$ cat src/rtl/debug_register_access_if.sv
// Purpose: groups the debug port's host byte streams and core register-file signals.
// Latency: none. This is wiring only.
// Backpressure: cmd and rsp use valid/ready handshakes. The stall_request/stall_ack pair gates register-file ownership.
// Ports (slave view = this block):
//   cmd_valid/cmd_ready/cmd_data : host command byte stream into the block
//   rsp_valid/rsp_ready/rsp_data : response byte stream back to the host
//   stall_request/stall_ack      : core freeze handshake
//   rf_*                         : register-file write port and combinational read port
interface debug_register_access_if;
    logic        cmd_valid;
    logic        cmd_ready;
    logic [7:0]  cmd_data;
    logic        rsp_valid;
    logic        rsp_ready;
    logic [7:0]  rsp_data;
    logic        stall_request;
    logic        stall_ack;
    logic        rf_write_enable;
    logic [4:0]  rf_write_address;
    logic [31:0] rf_write_data;
    logic [4:0]  rf_read_address;
    logic [31:0] rf_read_data;

    // The debug block itself.
    modport slave (
        input  cmd_valid, cmd_data, rsp_ready, stall_ack, rf_read_data,
        output cmd_ready, rsp_valid, rsp_data, stall_request,
               rf_write_enable, rf_write_address, rf_write_data, rf_read_address
    );

    // The host/core side that drives the block.
    modport master (
        output cmd_valid, cmd_data, rsp_ready, stall_ack, rf_read_data,
        input  cmd_ready, rsp_valid, rsp_data, stall_request,
               rf_write_enable, rf_write_address, rf_write_data, rf_read_address
    );
endinterface

$ cat src/rtl/debug_register_access.sv
// Purpose: byte-serial debug port. It stalls the core and then performs one register-file read or write per command.
// Latency: for a read with stall_ack already high, the opcode is accepted in cycle 0 and rsp_valid rises in cycle 3.
// Backpressure: cmd_ready is low outside IDLE/GET_DATA. Each response byte is held until rsp_ready takes it.
// Ports:
//   clock   : single clock, posedge
//   reset_n : synchronous active-low reset
//   bus     : debug_register_access_if.slave (cmd/rsp streams, stall handshake, register-file ports)
module debug_register_access #(
    parameter logic [7:0]  ACK_BYTE       = 8'hA5,
    parameter logic [7:0]  ERR_BYTE       = 8'hEE,
    parameter int unsigned TIMEOUT_CYCLES = 255
) (
    input  logic                     clock,
    input  logic                     reset_n,
    debug_register_access_if.slave   bus
);

    localparam int unsigned TW = $clog2(TIMEOUT_CYCLES + 1);

    typedef enum logic [2:0] {
        IDLE     = 3'd0,
        GET_DATA = 3'd1,
        STALL    = 3'd2,
        ACCESS   = 3'd3,
        SEND     = 3'd4
    } state_t;

    state_t        state_q, state_d;
    logic [4:0]    addr_q, addr_d;
    logic          is_write_q, is_write_d;
    logic [31:0]   wdata_q, wdata_d;
    logic [1:0]    byte_cnt_q, byte_cnt_d;
    logic [TW-1:0] tmo_cnt_q, tmo_cnt_d;
    logic [31:0]   rsp_sh_q, rsp_sh_d;
    // Number of response bytes still to go after the one currently on rsp_data.
    logic [1:0]    rsp_left_q, rsp_left_d;

    logic          cmd_ready_w;
    logic          rsp_valid_w;
    logic          cmd_acc;
    logic          rsp_acc;
    logic [TW-1:0] tmo_inc;

    // cmd_ready is also gated by reset, so every output reads 0 while reset_n is low.
    assign cmd_ready_w = reset_n && ((state_q == IDLE) || (state_q == GET_DATA));
    assign rsp_valid_w = (state_q == SEND);
    assign cmd_acc     = bus.cmd_valid && cmd_ready_w;
    assign rsp_acc     = rsp_valid_w && bus.rsp_ready;
    assign tmo_inc     = tmo_cnt_q + TW'(1);

    // State register.
    always_ff @(posedge clock) begin
        if (!reset_n) begin
            state_q    <= IDLE;
            addr_q     <= '0;
            is_write_q <= 1'b0;
            wdata_q    <= '0;
            byte_cnt_q <= '0;
            tmo_cnt_q  <= '0;
            rsp_sh_q   <= '0;
            rsp_left_q <= '0;
        end else begin
            state_q    <= state_d;
            addr_q     <= addr_d;
            is_write_q <= is_write_d;
            wdata_q    <= wdata_d;
            byte_cnt_q <= byte_cnt_d;
            tmo_cnt_q  <= tmo_cnt_d;
            rsp_sh_q   <= rsp_sh_d;
            rsp_left_q <= rsp_left_d;
        end
    end

    // Next-state logic.
    always_comb begin
        state_d    = state_q;
        addr_d     = addr_q;
        is_write_d = is_write_q;
        wdata_d    = wdata_q;
        byte_cnt_d = byte_cnt_q;
        tmo_cnt_d  = tmo_cnt_q;
        rsp_sh_d   = rsp_sh_q;
        rsp_left_d = rsp_left_q;

        unique case (state_q)
            IDLE: begin
                if (cmd_acc) begin
                    addr_d     = bus.cmd_data[4:0];
                    is_write_d = bus.cmd_data[7];
                    tmo_cnt_d  = '0;
                    if (bus.cmd_data[6:5] != 2'b00) begin
                        // Malformed opcode: reply with the error byte and never touch the core.
                        rsp_sh_d   = {24'd0, ERR_BYTE};
                        rsp_left_d = 2'd0;
                        state_d    = SEND;
                    end else if (bus.cmd_data[7]) begin
                        byte_cnt_d = 2'd0;
                        state_d    = GET_DATA;
                    end else begin
                        state_d    = STALL;
                    end
                end
            end

            GET_DATA: begin
                if (cmd_acc) begin
                    // Bytes arrive LSB first. Shift each new byte in from the top.
                    // After four bytes, the first byte sits in [7:0].
                    wdata_d    = {bus.cmd_data, wdata_q[31:8]};
                    byte_cnt_d = byte_cnt_q + 2'd1;
                    if (byte_cnt_q == 2'd3) begin
                        state_d = STALL;
                    end
                end
            end

            STALL: begin
                if (bus.stall_ack) begin
                    tmo_cnt_d = '0;
                    state_d   = ACCESS;
                end else if (tmo_inc == TW'(TIMEOUT_CYCLES)) begin
                    // stall_request has been high for TIMEOUT_CYCLES cycles without an ack.
                    tmo_cnt_d  = '0;
                    rsp_sh_d   = {24'd0, ERR_BYTE};
                    rsp_left_d = 2'd0;
                    state_d    = SEND;
                end else begin
                    tmo_cnt_d = tmo_inc;
                end
            end

            ACCESS: begin
                // Single-cycle access. stall_ack is not looked at here, so a late drop cannot abort it.
                if (is_write_q) begin
                    rsp_sh_d   = {24'd0, ACK_BYTE};
                    rsp_left_d = 2'd0;
                end else begin
                    rsp_sh_d   = bus.rf_read_data;
                    rsp_left_d = 2'd3;
                end
                state_d = SEND;
            end

            SEND: begin
                if (rsp_acc) begin
                    if (rsp_left_q == 2'd0) begin
                        state_d = IDLE;
                    end else begin
                        rsp_sh_d   = {8'd0, rsp_sh_q[31:8]};
                        rsp_left_d = rsp_left_q - 2'd1;
                    end
                end
            end

            default: begin
                state_d = IDLE;
            end
        endcase
    end

    // Outputs.
    assign bus.cmd_ready        = cmd_ready_w;
    assign bus.rsp_valid        = rsp_valid_w;
    assign bus.rsp_data         = rsp_valid_w ? rsp_sh_q[7:0] : 8'd0;
    assign bus.stall_request    = (state_q == STALL) || (state_q == ACCESS);
    assign bus.rf_write_enable  = (state_q == ACCESS) && is_write_q && (addr_q != 5'd0);
    assign bus.rf_write_address = addr_q;
    assign bus.rf_write_data    = wdata_q;
    assign bus.rf_read_address  = addr_q;

endmodule

$ cat src/flat_wrapper.sv
// flat-port wrapper written by rule: the top's interface ports become plain ports
module debug_register_access_flat 
#(
    parameter logic [7:0]  ACK_BYTE       = 8'hA5,
    parameter logic [7:0]  ERR_BYTE       = 8'hEE,
    parameter int unsigned TIMEOUT_CYCLES = 255
)
  (clock, reset_n, bus_cmd_valid, bus_cmd_data, bus_rsp_ready, bus_stall_ack, bus_rf_read_data, bus_cmd_ready, bus_rsp_valid, bus_rsp_data, bus_stall_request, bus_rf_write_enable, bus_rf_write_address, bus_rf_write_data, bus_rf_read_address);
  debug_register_access_if bus_i ();
  input  logic clock;
  input  logic reset_n;
  input wire logic [$bits(bus_i.cmd_valid)-1:0] bus_cmd_valid;
  input wire logic [$bits(bus_i.cmd_data)-1:0] bus_cmd_data;
  input wire logic [$bits(bus_i.rsp_ready)-1:0] bus_rsp_ready;
  input wire logic [$bits(bus_i.stall_ack)-1:0] bus_stall_ack;
  input wire logic [$bits(bus_i.rf_read_data)-1:0] bus_rf_read_data;
  output wire logic [$bits(bus_i.cmd_ready)-1:0] bus_cmd_ready;
  output wire logic [$bits(bus_i.rsp_valid)-1:0] bus_rsp_valid;
  output wire logic [$bits(bus_i.rsp_data)-1:0] bus_rsp_data;
  output wire logic [$bits(bus_i.stall_request)-1:0] bus_stall_request;
  output wire logic [$bits(bus_i.rf_write_enable)-1:0] bus_rf_write_enable;
  output wire logic [$bits(bus_i.rf_write_address)-1:0] bus_rf_write_address;
  output wire logic [$bits(bus_i.rf_write_data)-1:0] bus_rf_write_data;
  output wire logic [$bits(bus_i.rf_read_address)-1:0] bus_rf_read_address;
  assign bus_i.cmd_valid = bus_cmd_valid;
  assign bus_i.cmd_data = bus_cmd_data;
  assign bus_i.rsp_ready = bus_rsp_ready;
  assign bus_i.stall_ack = bus_stall_ack;
  assign bus_i.rf_read_data = bus_rf_read_data;
  assign bus_cmd_ready = bus_i.cmd_ready;
  assign bus_rsp_valid = bus_i.rsp_valid;
  assign bus_rsp_data = bus_i.rsp_data;
  assign bus_stall_request = bus_i.stall_request;
  assign bus_rf_write_enable = bus_i.rf_write_enable;
  assign bus_rf_write_address = bus_i.rf_write_address;
  assign bus_rf_write_data = bus_i.rf_write_data;
  assign bus_rf_read_address = bus_i.rf_read_address;
  debug_register_access #(.ACK_BYTE(ACK_BYTE), .ERR_BYTE(ERR_BYTE), .TIMEOUT_CYCLES(TIMEOUT_CYCLES)) u_core (.clock(clock), .reset_n(reset_n), .bus(bus_i));
endmodule
$ cat config.mk
export PLATFORM = ihp-sg13g2
export DESIGN_NAME = debug_register_access_flat
export DESIGN_NICKNAME = d
export VERILOG_FILES = /design/src/rtl/debug_register_access_if.sv /design/src/rtl/debug_register_access.sv /design/src/flat_wrapper.sv
export SDC_FILE = /design/constraint.sdc
export NUM_CORES = 1
export LEC_CHECK = 0
export BUFFER_PORTS_ARGS = -buffer_cell sg13g2_buf_4
export CORE_MARGIN = 20
export CORE_UTILIZATION = 40
export CTS_CLUSTER_SIZE = 8
export DETAILED_ROUTE_END_ITERATION = 7
export GPL_TIMING_DRIVEN = 0
export PLACE_DENSITY_LB_ADDON = 0.25
export SETUP_SLACK_MARGIN = 0.3
export SLEW_MARGIN = 10
export SYNTH_ARGS = -nofsm -noshare
export SYNTH_HDL_FRONTEND = slang
export SYNTH_SLANG_ARGS = --single-unit
$ cat constraint.sdc
create_clock -name clock -period 3.65 [get_ports clock]
set_input_delay 0.365 -clock clock [delete_from_list [all_inputs] [get_ports clock]]
set_output_delay 0.365 -clock clock [all_outputs]
set_load 0.03 [all_outputs]
==> results.toml, run 1 <==
[status]
status = "complete, but fails checks"
failed_checks = "max-fanout violations"

[logic_synthesis]
synth.distinct_cells = 31
synth_seq_area_share_pct = 50.6
synth_top_area_share_pct = 50.6
synthTopCellsByArea = "dfrbpq_1 51%, a21oi_1 6.1%, nand2_1 5.7%"
synth_ff_type = "dfrbpq_1"
synth_area_mm2 = 0.00823
yosys.area.top_type = "dfrbpq_1"
yosys-top-cells-count = "85 x dfrbpq_1, 65 x nand2_1, 55 x a21oi_1, 46 x nand2b_1, 39 x and2_1"
synth_comb_area_leader = "simple AND/OR/NAND/NOR gates"
synthCells = 509
ys_ff_latch = 85
synth-compound-area-share_pct = 12.6
synthXorXnorAreaFrac_pct = 0
synth-simple-area-share_pct = 24.6
ys_warn_count = 1
synthMuxAreaShare_pct = 5.99
synth_area_per_cell_um2 = 16.2
yosysMostFrequentCell = "dfrbpq_1"

[timing]
slew_headroom_pct = 89.3
finalClockSkew_ps = 4.09
tightest_slew_ps = 268
slew_viol_final = 0
rsz0062_at_grt = "false"
drv_fanout = 1
setup_viol_count_final = 0
max_freq_mhz = 441
finalCritPeriodShare_pct = 62.2
hold_violations = 0
setup_tns_ps = 0
fin_crit_ps = 2270

[floorplanning]
initial_core_util_pct = 41.2
taps = 0
core_area_mm2 = 0.0200
die_y_um = 183
die_w_um = 183
num_rows = 37
io_pins = 99
dieArea_mm2 = 0.0337

[clocking]
cts_buffers = 17
cts.clk_slew.worst_paths_ps = 30
cts_resized = 0
cts_root_buffer = "buf_8"
clock-sinks = 85
cts_tree = "built"
ctsHoldBuffers = 0
cts-htree-levels = 4
cts.path.max_buffers = 2
cts_setup_buffers = 0
worstSkewPairLatency_ps = 300

[finish]
final_cell_area_mm2 = 0.0113
insertedDiodeCount = 0
final_util_pct = 56.6
drive_above_1_share_pct = 20.7
num-fill-cells = 1099
final_nets = 788
area_growth_pct = 37.4

[detailed_routing]
routedWlPerCell_um = 24.6
via_count = 4101
dr.pass1.iters = 4
detail_route.iter0.violations = 220
viasPerCell = 5.45
wirelength_metal2_um = 10000
route.metal4.wl_um = 309
drc = 0
wl_metal3_um = 8190
routed_wl_um = 18500
highest_layer = "Metal5"
antenna_left = 0

[worst_setup_path]
crit_slowest_cell = "nand2_1"
cp_slowest_stage_delay_ps = 220
end_kind = "primary output"
critPathMaxFanout = 8
worstSetupPathType = "reg -> out"
cp.required_ps = 3280
cp_num_buf_inv = 7
cp-start-kind = "flop"
cp-startpoint = "u_core.state_q[0]"
r2r-start = "u_core.state_q[1]"
critPathTopFamily = "buffers and inverters"
path_cells = "buf_4 > buf_1 > nor2_2 > nand2_1 > inv_1 > buf_2 > buf_2 > buf_1 > and2_1 > buf_4"
critPathArrivalTime_ps = 1900

[power]
vdd_drop_max_uv = 3200
p_leak_uw = 0.618
power_density_mw_per_mm2 = 217

[global_routing]
track_usage_pct = 7.66
grt_pass1_vias = 4289
antenna_found_initial = 0
grt_overflow = 0
grt_max_degree = 17
grt_pass1_wl_um = 29100

[min_path]
worst_hold_path_type = "in -> reg"
worstHoldStart = "bus_rf_read_data[27]"

[place]
gp_congestion = 0.539
post_dp_cell_area_mm2 = 0.0105
io_buffers = 98
hpwl_um = 15000

[job]
cap_violations = 0
placed cells by master (no fill, tap or decap):
| cell | synthesis | final |
|---|---|---|
| or3_1 | 1 | 1 |
| buf_4 | 1 | 99 |
| nand4_1 | 3 | 3 |
| mux2_2 | 22 | 22 |
| nor2_2 | 4 | 4 |
| dfrbpq_1 | 85 | 85 |
| nand3_1 | 13 | 13 |
| nand2_1 | 65 | 65 |
| a221oi_1 | 2 | 2 |
| o21ai_1 | 25 | 25 |
| nand3b_1 | 1 | 1 |
| buf_16 | 2 | 18 |
| a22oi_1 | 21 | 21 |
| buf_1 | 31 | 64 |
| nor3_1 | 11 | 11 |
| nand2b_1 | 46 | 46 |
| mux2_1 | 3 | 3 |
| and2_1 | 39 | 39 |
| or4_1 | 1 | 1 |
| buf_8 | 2 | 3 |
| buf_2 | 8 | 8 |
| nor4_1 | 4 | 4 |
| nor2_1 | 35 | 35 |
| tiehi | 1 | 85 |
| a21oi_1 | 55 | 55 |
| a21o_1 | 4 | 4 |
| or2_1 | 4 | 4 |
| nor4_2 | 2 | 2 |
| nor2b_1 | 5 | 5 |
| inv_1 | 11 | 22 |
| and3_1 | 2 | 2 |
metal layers:
layer,track usage (%),up-vias
Metal5,0,-
Metal4,0.174,2
Metal3,11.8,55
Metal2,19.6,1874
Metal1,-,2170
flip-flops by register name, indices dropped and copies added, names as in the netlist:
signal / cells
u_core.is_write_q: 1
u_core.state_q: 3
u_core.rsp_sh_q: 32
u_core.bus.rf_write_data: 32
u_core.tmo_cnt_q: 8
u_core.rsp_left_q: 2
u_core.bus.rf_read_address: 5
u_core.byte_cnt_q: 2
report_power, final:
part | switching, uW | internal [uW]
clock network | 309 | 665
registers | 6.62 | 1280
logic | 94.7 | 98.3
cell families (layout without fill, tap and decap cells):
logic type	Yosys count	in the layout
other cells	1	85
flops	85	85
mux	25	25
buf+inv	55	214
compound gates	107	107
simple gates	236	236
path summary, 6_finish.rpt:
check | depth (start not counted) | slack [ps] | to
max | 10 | 1380 | bus_rsp_data[3]
min | 3 | 230 | u_core.rsp_sh_q[27]
max reg2reg | 10 | 1870 | u_core.bus.rf_write_data[31]
min reg2reg | 2 | 290 | u_core.rsp_sh_q[27]
area by class of cell:
class / count / area, um2 / area share, %
multi-input combinational: 368 / 3550 / 31.4
inverter: 11 / 59.9 / 0.529
clock inverter: 11 / 59.9 / 0.529
tie: 85 / 617 / 5.45
clock buffer: 17 / 749 / 6.62
sequential: 85 / 4160 / 36.8
buffer: 44 / 450 / 3.98
timing repair buffer: 131 / 1660 / 14.7
through the flow:
stage	power (uW)	cells	hold WS, ps	worst slack [ps]
2_1_floorplan	1420	593	273	2240
3_3_place_gp	1480	691	284	1870
3_5_place_dp	1490	724	290	1620
4_1_cts	2470	752	216	1360
5_1_grt	2520	752	221	1230
6_report	2460	752	231	1380
worst min-delay path: cells and delay by family:
family / cells / cell delay [ps]
buf+inv: 1 / 60
compound gates: 1 / 40
simple gates: 1 / 30
Note: power is estimated with default switching activity, not from simulation.
==> run 2, diff against run 1 <==
--- a/config.mk
+++ b/config.mk
@@ -5,6 +5,7 @@
 export SDC_FILE = /design/constraint.sdc
 export NUM_CORES = 1
 export LEC_CHECK = 0
+export ABC_AREA = 1
 export BUFFER_PORTS_ARGS = -buffer_cell sg13g2_buf_4
 export CORE_MARGIN = 20
 export CORE_UTILIZATION = 40
==> constraint.sdc (replaced) <==
create_clock -name clock -period 2 [get_ports clock]
set_input_delay 0.2 -clock clock [delete_from_list [all_inputs] [get_ports clock]]
set_output_delay 0.2 -clock clock [all_outputs]
set_load 0.03 [all_outputs]
==> run 2 against run 1 <==
  * The flow still finishes with violations (max-fanout violations)
  * Sequential power is 120% higher
  * Global-route usage is 0.37 points lower
  * Sequential share of layout area is 1.4 points higher
  * Core utilization is 1.0 points higher
  * Non-clock buffer count is 10 lower
  * Worst hold slack worse by 150 ps
  * Worst setup slack worse by 950 ps
  * Cell area is 3.6% lower
  * Synthesized area is 5.4% lower
  * Final cell count is 1.3% lower
  * Count of clock-buffer cells in the layout stayed put
  * Synthesized cell count is 1.8% lower
==> results.toml, run 2 <==
[logic_synthesis]
synth_comb_area_leader = "simple AND/OR/NAND/NOR gates"
synthCells = 500
ys_warn_count = 1
synth.distinct_cells = 32
synth_ff_type = "dfrbpq_1"
yosysMostFrequentCell = "dfrbpq_1"
synth-simple-area-share_pct = 20.0
synth-compound-area-share_pct = 16.0
synthMuxAreaShare_pct = 0
synth_seq_area_share_pct = 53.5
ys_ff_latch = 85
synthTopCellsByArea = "dfrbpq_1 53%, a21oi_1 6.8%, o21ai_1 5.6%"
yosys-top-cells-count = "85 x dfrbpq_1, 60 x inv_1, 58 x a21oi_1, 54 x nor2_1, 48 x o21ai_1"
synthXorXnorAreaFrac_pct = 0.746
synth_area_mm2 = 0.00779
synth_top_area_share_pct = 53.5
synth_area_per_cell_um2 = 15.6
yosys.area.top_type = "dfrbpq_1"

[worst_setup_path]
worst-r2r-cell-count = 14
cp-start-kind = "flop"
critPathMaxFanout = 8
cp_slowest_stage_delay_ps = 230
crit_cells = 6
critPathArrivalTime_ps = 1370
crit_slowest_cell = "dfrbpq_1"
cp.required_ps = 1800
worstSetupPathType = "reg -> out"
path_cells = "inv_1 > nor3_2 > buf_4 > buf_1 > buf_1 > buf_4"
cp_num_buf_inv = 5
end_kind = "primary output"
critPathTopFamily = "buffers and inverters"

[finish]
area_growth_pct = 40.1
final_common_cell = "buf_4"
drive_above_1_share_pct = 22.2
final_cell_area_mm2 = 0.0109
insertedDiodeCount = 0
final_cell_mix = "103 x buf_4, 85 x dfrbpq_1, 85 x tiehi"
final_nets = 778

[global_routing]
grt_pass1_wl_um = 26500
grt_max_degree = 17
track_usage_pct = 7.29
grt_use_metal4_pct = 0
gr-usage-metal2_pct = 18.1
grt_pass1_vias = 4118
top_usage_layer = "Metal2"
antenna_found_initial = 0
metal3_usage_pct = 11.8
grt_overflow = 0

[floorplanning]
dieArea_mm2 = 0.0322
core_area_mm2 = 0.0189
die_y_um = 180
num_rows = 36
taps = 0
io_pins = 99
die_w_um = 180
initial_core_util_pct = 41.1

[timing]
tightest_slew_ps = 352
finalCritPeriodShare_pct = 78.5
hold_violations = 0
setup_viol_count_final = 0
finalClockSkew_ps = 9.35
setup_tns_ps = 0
layout_setup_ws_ps = 430
slew_headroom_pct = 86.0
drv_fanout = 1
fin_crit_ps = 1570
rsz0062_at_grt = "true"
max_freq_mhz = 637
slew_viol_final = 0

[detailed_routing]
wirelength_metal2_um = 9260
antenna_left = 0
drc = 0
viasPerCell = 5.22
route.metal4.wl_um = 230
routed_wl_um = 16900
dr.pass1.iters = 4
detail_route.iter0.violations = 171
routedWlPerCell_um = 22.8
via_count = 3871
wl_metal3_um = 7430

[power]
power.total_uw = 6620
vdd_drop_max_uv = 5760
p_leak_uw = 0.576
power_density_mw_per_mm2 = 607

[clocking]
cts-htree-levels = 4
cts.path.max_buffers = 2
ctsHoldBuffers = 0
clock-sinks = 85
cts_root_buffer = "buf_8"
cts_tree = "built"
worstSkewPairLatency_ps = 300
cts.clk_slew.worst_paths_ps = 30
cts_buffers = 17

[status]
failed_checks = "max-fanout violations"
status = "complete, but fails checks"

[min_path]
worst_hold_path_type = "in -> reg"
worst_hold_path.num_cells = 3

[place]
hpwl_um = 13800
gp_congestion = 0.531
dp_slack_ps = 85.2
io_buffers = 98
post_dp_cell_area_mm2 = 0.0100

[job]
cap_violations = 0
==> run 2: changes by cell type in the layout (fill, tap and decap cells not counted), sizes merged, moves of 22 or more <==
cell,delta
nor3,+26
and2,-38
mux2,-25
nand2,-22
o21ai,+23
inv,+52
nand2b,-42
nor2b,+23
==> run 2: area by class of cell <==
class / count / area, um2
Inverter: 63 / 359
Clock inverter: 11 / 59.9
Buffer: 35 / 397
Multi-Input combinational cell: 316 / 2870
Fill cell: 1032 / 8030
Tie cell: 85 / 617
Clock buffer: 17 / 749
Timing Repair Buffer: 130 / 1690
Sequential cell: 85 / 4160
==> run 2: per-stage QoR <==
stage / hold WS [ps] / utilization (%) / std cells
2_1_floorplan: 262 / - / 584
3_3_place_gp: 275 / 51.8 / 682
3_5_place_dp: 280 / 53.0 / 713
4_1_cts: 74.8 / 57.4 / 741
5_1_grt: 57.9 / 57.6 / 742
6_report: 85.0 / 57.6 / 742
==> run 2: logic make-up (layout without fill, tap and decap cells) <==
family / after synthesis / in the layout
AND/OR/NAND/NOR: 182 / 182
AO/OA/AOI/OAI: 130 / 130
buffers and inverters: 98 / 256
flip-flops: 85 / 85
XOR/XNOR: 4 / 4
other: 1 / 85
==> run 2: per-layer routing <==
metal | part of all wire (%) | vias up
Metal5 | 0 | -
Metal4 | 1.4 | 0
Metal3 | 44 | 55
Metal2 | 55 | 1707
Metal1 | - | 2109
==> run 2: repair_timing <==
action / 4_1_cts / 5_1_grt
pin swaps: 0 / 1
setup buffers: 0 / 1
resized for setup: 7 / 10
endpoints found under the setup margin: 29 / 51
==> run 2: report_power, final <==
part | switching [uW] | internal, uW
Clock | 554 | 1210
Combinational | 1110 | 902
Sequential | 127 | 2710
==> run 2: worst reg2reg max path: stages (launching register included) <==
cell and delay, ps:
dfrbpq_1 220, nor2_1 100, inv_1 120, nor3_1 150, inv_1 90, o21ai_1 70, nor4_2 60, nand2_2 50
buf_8 70, buf_4 130, inv_8 50, buf_8 70, buf_2 110, nor2_1 80, nor3_1 40
==> run 2: worst paths after layout <==
| kind | to | slack (ps) | from |
|---|---|---|---|
| min | u_core.bus.rf_write_data[26] | 90 | bus_cmd_data[2] |
| min reg2reg | u_core.byte_cnt_q[1] | 290 | u_core.byte_cnt_q[1] |
| max reg2reg | u_core.rsp_sh_q[10] | 450 | u_core.state_q[2] |
| max | bus_rsp_valid | 430 | u_core.state_q[2] |
==> run 3, diff against run 2 <==
--- a/config.mk
+++ b/config.mk
@@ -5,7 +5,7 @@
 export SDC_FILE = /design/constraint.sdc
 export NUM_CORES = 1
 export LEC_CHECK = 0
-export ABC_AREA = 1
+export ABC_AREA = 0
 export BUFFER_PORTS_ARGS = -buffer_cell sg13g2_buf_4
 export CORE_MARGIN = 20
 export CORE_UTILIZATION = 40
==> constraint.sdc (replaced) <==
create_clock -name clock -period 1.35 [get_ports clock]
set_input_delay 0.135 -clock clock [delete_from_list [all_inputs] [get_ports clock]]
set_output_delay 0.135 -clock clock [all_outputs]
set_load 0.03 [all_outputs]
==> run 3 against run 2 <==
  * The run ends with max-fanout violations, negative setup slack unresolved
  * Clock power up 53%
  * Non-clock buffer count up 90
  * First-iteration DRC count up 100%
  * Sequential cell count unchanged
  * Total power up 5.7%
  * Routed wire length up 43%
==> results.toml, run 3 (synthesized netlist as in run 1, its figures left out) <==
[status]
status = "complete, but fails checks"
failed_checks = "max-fanout violations, negative setup slack"

[global_routing]
grt_max_degree = 17
grt_pass1_wl_um = 33900
grt_overflow = 0
track_usage_pct = 8.95
antenna_found_initial = 0
grt_pass1_vias = 4704

[detailed_routing]
antenna_left = 0
dr.pass1.iters = 4
detail_route.iter0.violations = 348
via_count = 4744
routedWlPerCell_um = 29.0
drc = 0
viasPerCell = 5.67
routed_wl_um = 24200

[floorplanning]
initial_core_util_pct = 41.2
die_y_um = 183
die_w_um = 183
io_pins = 99
dieArea_mm2 = 0.0337
num_rows = 37
core_area_mm2 = 0.0200
taps = 0

[clocking]
cts_tree = "built"
cts.clk_slew.worst_paths_ps = 30
cts_root_buffer = "buf_8"
clock-sinks = 85
cts.path.max_buffers = 2
cts_buffers = 17
worstSkewPairLatency_ps = 300
cts-htree-levels = 4

[timing]
max_freq_mhz = 722
slew_viol_final = 0
layout_setup_ws_ps = -35.7
setup_viol_count_final = 23
hold_violations = 0
finalClockSkew_ps = 21.1
tightest_slew_ps = 268
slew_headroom_pct = 89.3
fin_crit_ps = 1390
drv_fanout = 1
finalCritPeriodShare_pct = 103
rsz0062_at_grt = "true"

[worst_setup_path]
cp-start-kind = "flop"
worstSetupPathType = "reg -> reg"
cp-startpoint = "u_core.tmo_cnt_q[2]"
r2r-start = "u_core.tmo_cnt_q[2]"
cp.required_ps = 1530
critPathMaxFanout = 8
end_kind = "flop"
critPathArrivalTime_ps = 1570

[finish]
num-fill-cells = 812
final_common_cell = "buf_4"
drive_above_1_share_pct = 39.4
stdcell_count = 836
area_growth_pct = 72.1
final_nets = 868
insertedDiodeCount = 0
final_cell_mix = "86 x buf_4, 85 x tiehi, 80 x dfrbpq_1"

[power]
power.total_uw = 7000
vdd_drop_max_uv = 16900
power_density_mw_per_mm2 = 494
p_leak_uw = 0.540

[min_path]
worstHoldStart = "bus_rf_read_data[28]"
worst_hold_path_type = "in -> reg"

[place]
io_buffers = 98
post-place-cells = 724
hpwl_um = 14600
gp_congestion = 0.535

[job]
cap_violations = 0
## run 3: cell count changes in the layout (fill, tap and decap cells not counted), moves of 26 or more
cell	previous run	this run
a21oi_1	57	19
buf_16	16	51
inv_1	71	21
and2_1	1	29
buf_1	36	69
a21oi_2	1	36
nand2b_1	4	40
buf_8	7	33
nand2_2	4	37
## run 3: path summary, 6_finish.rpt
| check | to | slack [ps] | cells after the start |
|---|---|---|---|
| worst max-delay path | u_core.rsp_sh_q[7] | -40 | 8 |
| worst min-delay path | u_core.rsp_sh_q[28] | 30 | 3 |
| worst max register to register | u_core.rsp_sh_q[7] | -40 | 8 |
| worst min register to register | u_core.rsp_sh_q[27] | 300 | 2 |
## run 3: power breakdown
group	switching (uW)	internal [uW]
clock	879	1830
sequential	20.4	3470
combinational	336	461
total	1240	5760
## run 3: area by class of cell
cell class                      instances  area, um2  share of cell area (%)
Sequential cell                        85       4170                    29.4
Tie cell                               85        617                    4.35
Buffer                                 44        847                    5.98
Timing Repair Buffer                  211       3630                    25.6
Multi-Input combinational cell        368       4000                    28.2
Clock inverter                         11       59.9                   0.423
Clock buffer                           21        778                    5.49
Inverter                               11       65.3                   0.461
## run 3: metal layers
metal	GRT usage (%)	share of wire [%]	wire [um]
Metal4	0.268	4.0	976
Metal2	23.9	56	13700
Metal5	0	0.091	22
Metal3	12.9	40	9590
## run 3: timing repair
action,4_1_cts,5_1_grt
pin swaps,58,34
setup buffers,44,25
resized for setup,188,71
setup endpoints to repair,97,97
hold endpoints to repair,11,2
hold buffers,9,2
## run 3: per-stage QoR
step	hold WS (ps)	setup WS, ps	util, %	TNS [ps]	area (um2)
floorplan	234	46.8	-	0	8890
global placement	291	-88.9	51.6	-2680	10300
detailed placement	296	-425	52.8	-20010	10600
CTS	1.49	-24.2	66.9	-234	13400
global route	-2.32	-94.2	70.8	-2440	14200
finish	25.5	-35.7	70.8	-436	14200
## run 3: critical path, stage by stage, from the launching register on
cell      delay, ps
dfrbpq_2        200
nand4_1         160
or2_1           150
a221oi_1        220
or4_1           150
buf_8            90
buf_16           70
buf_16           70
mux2_2          180
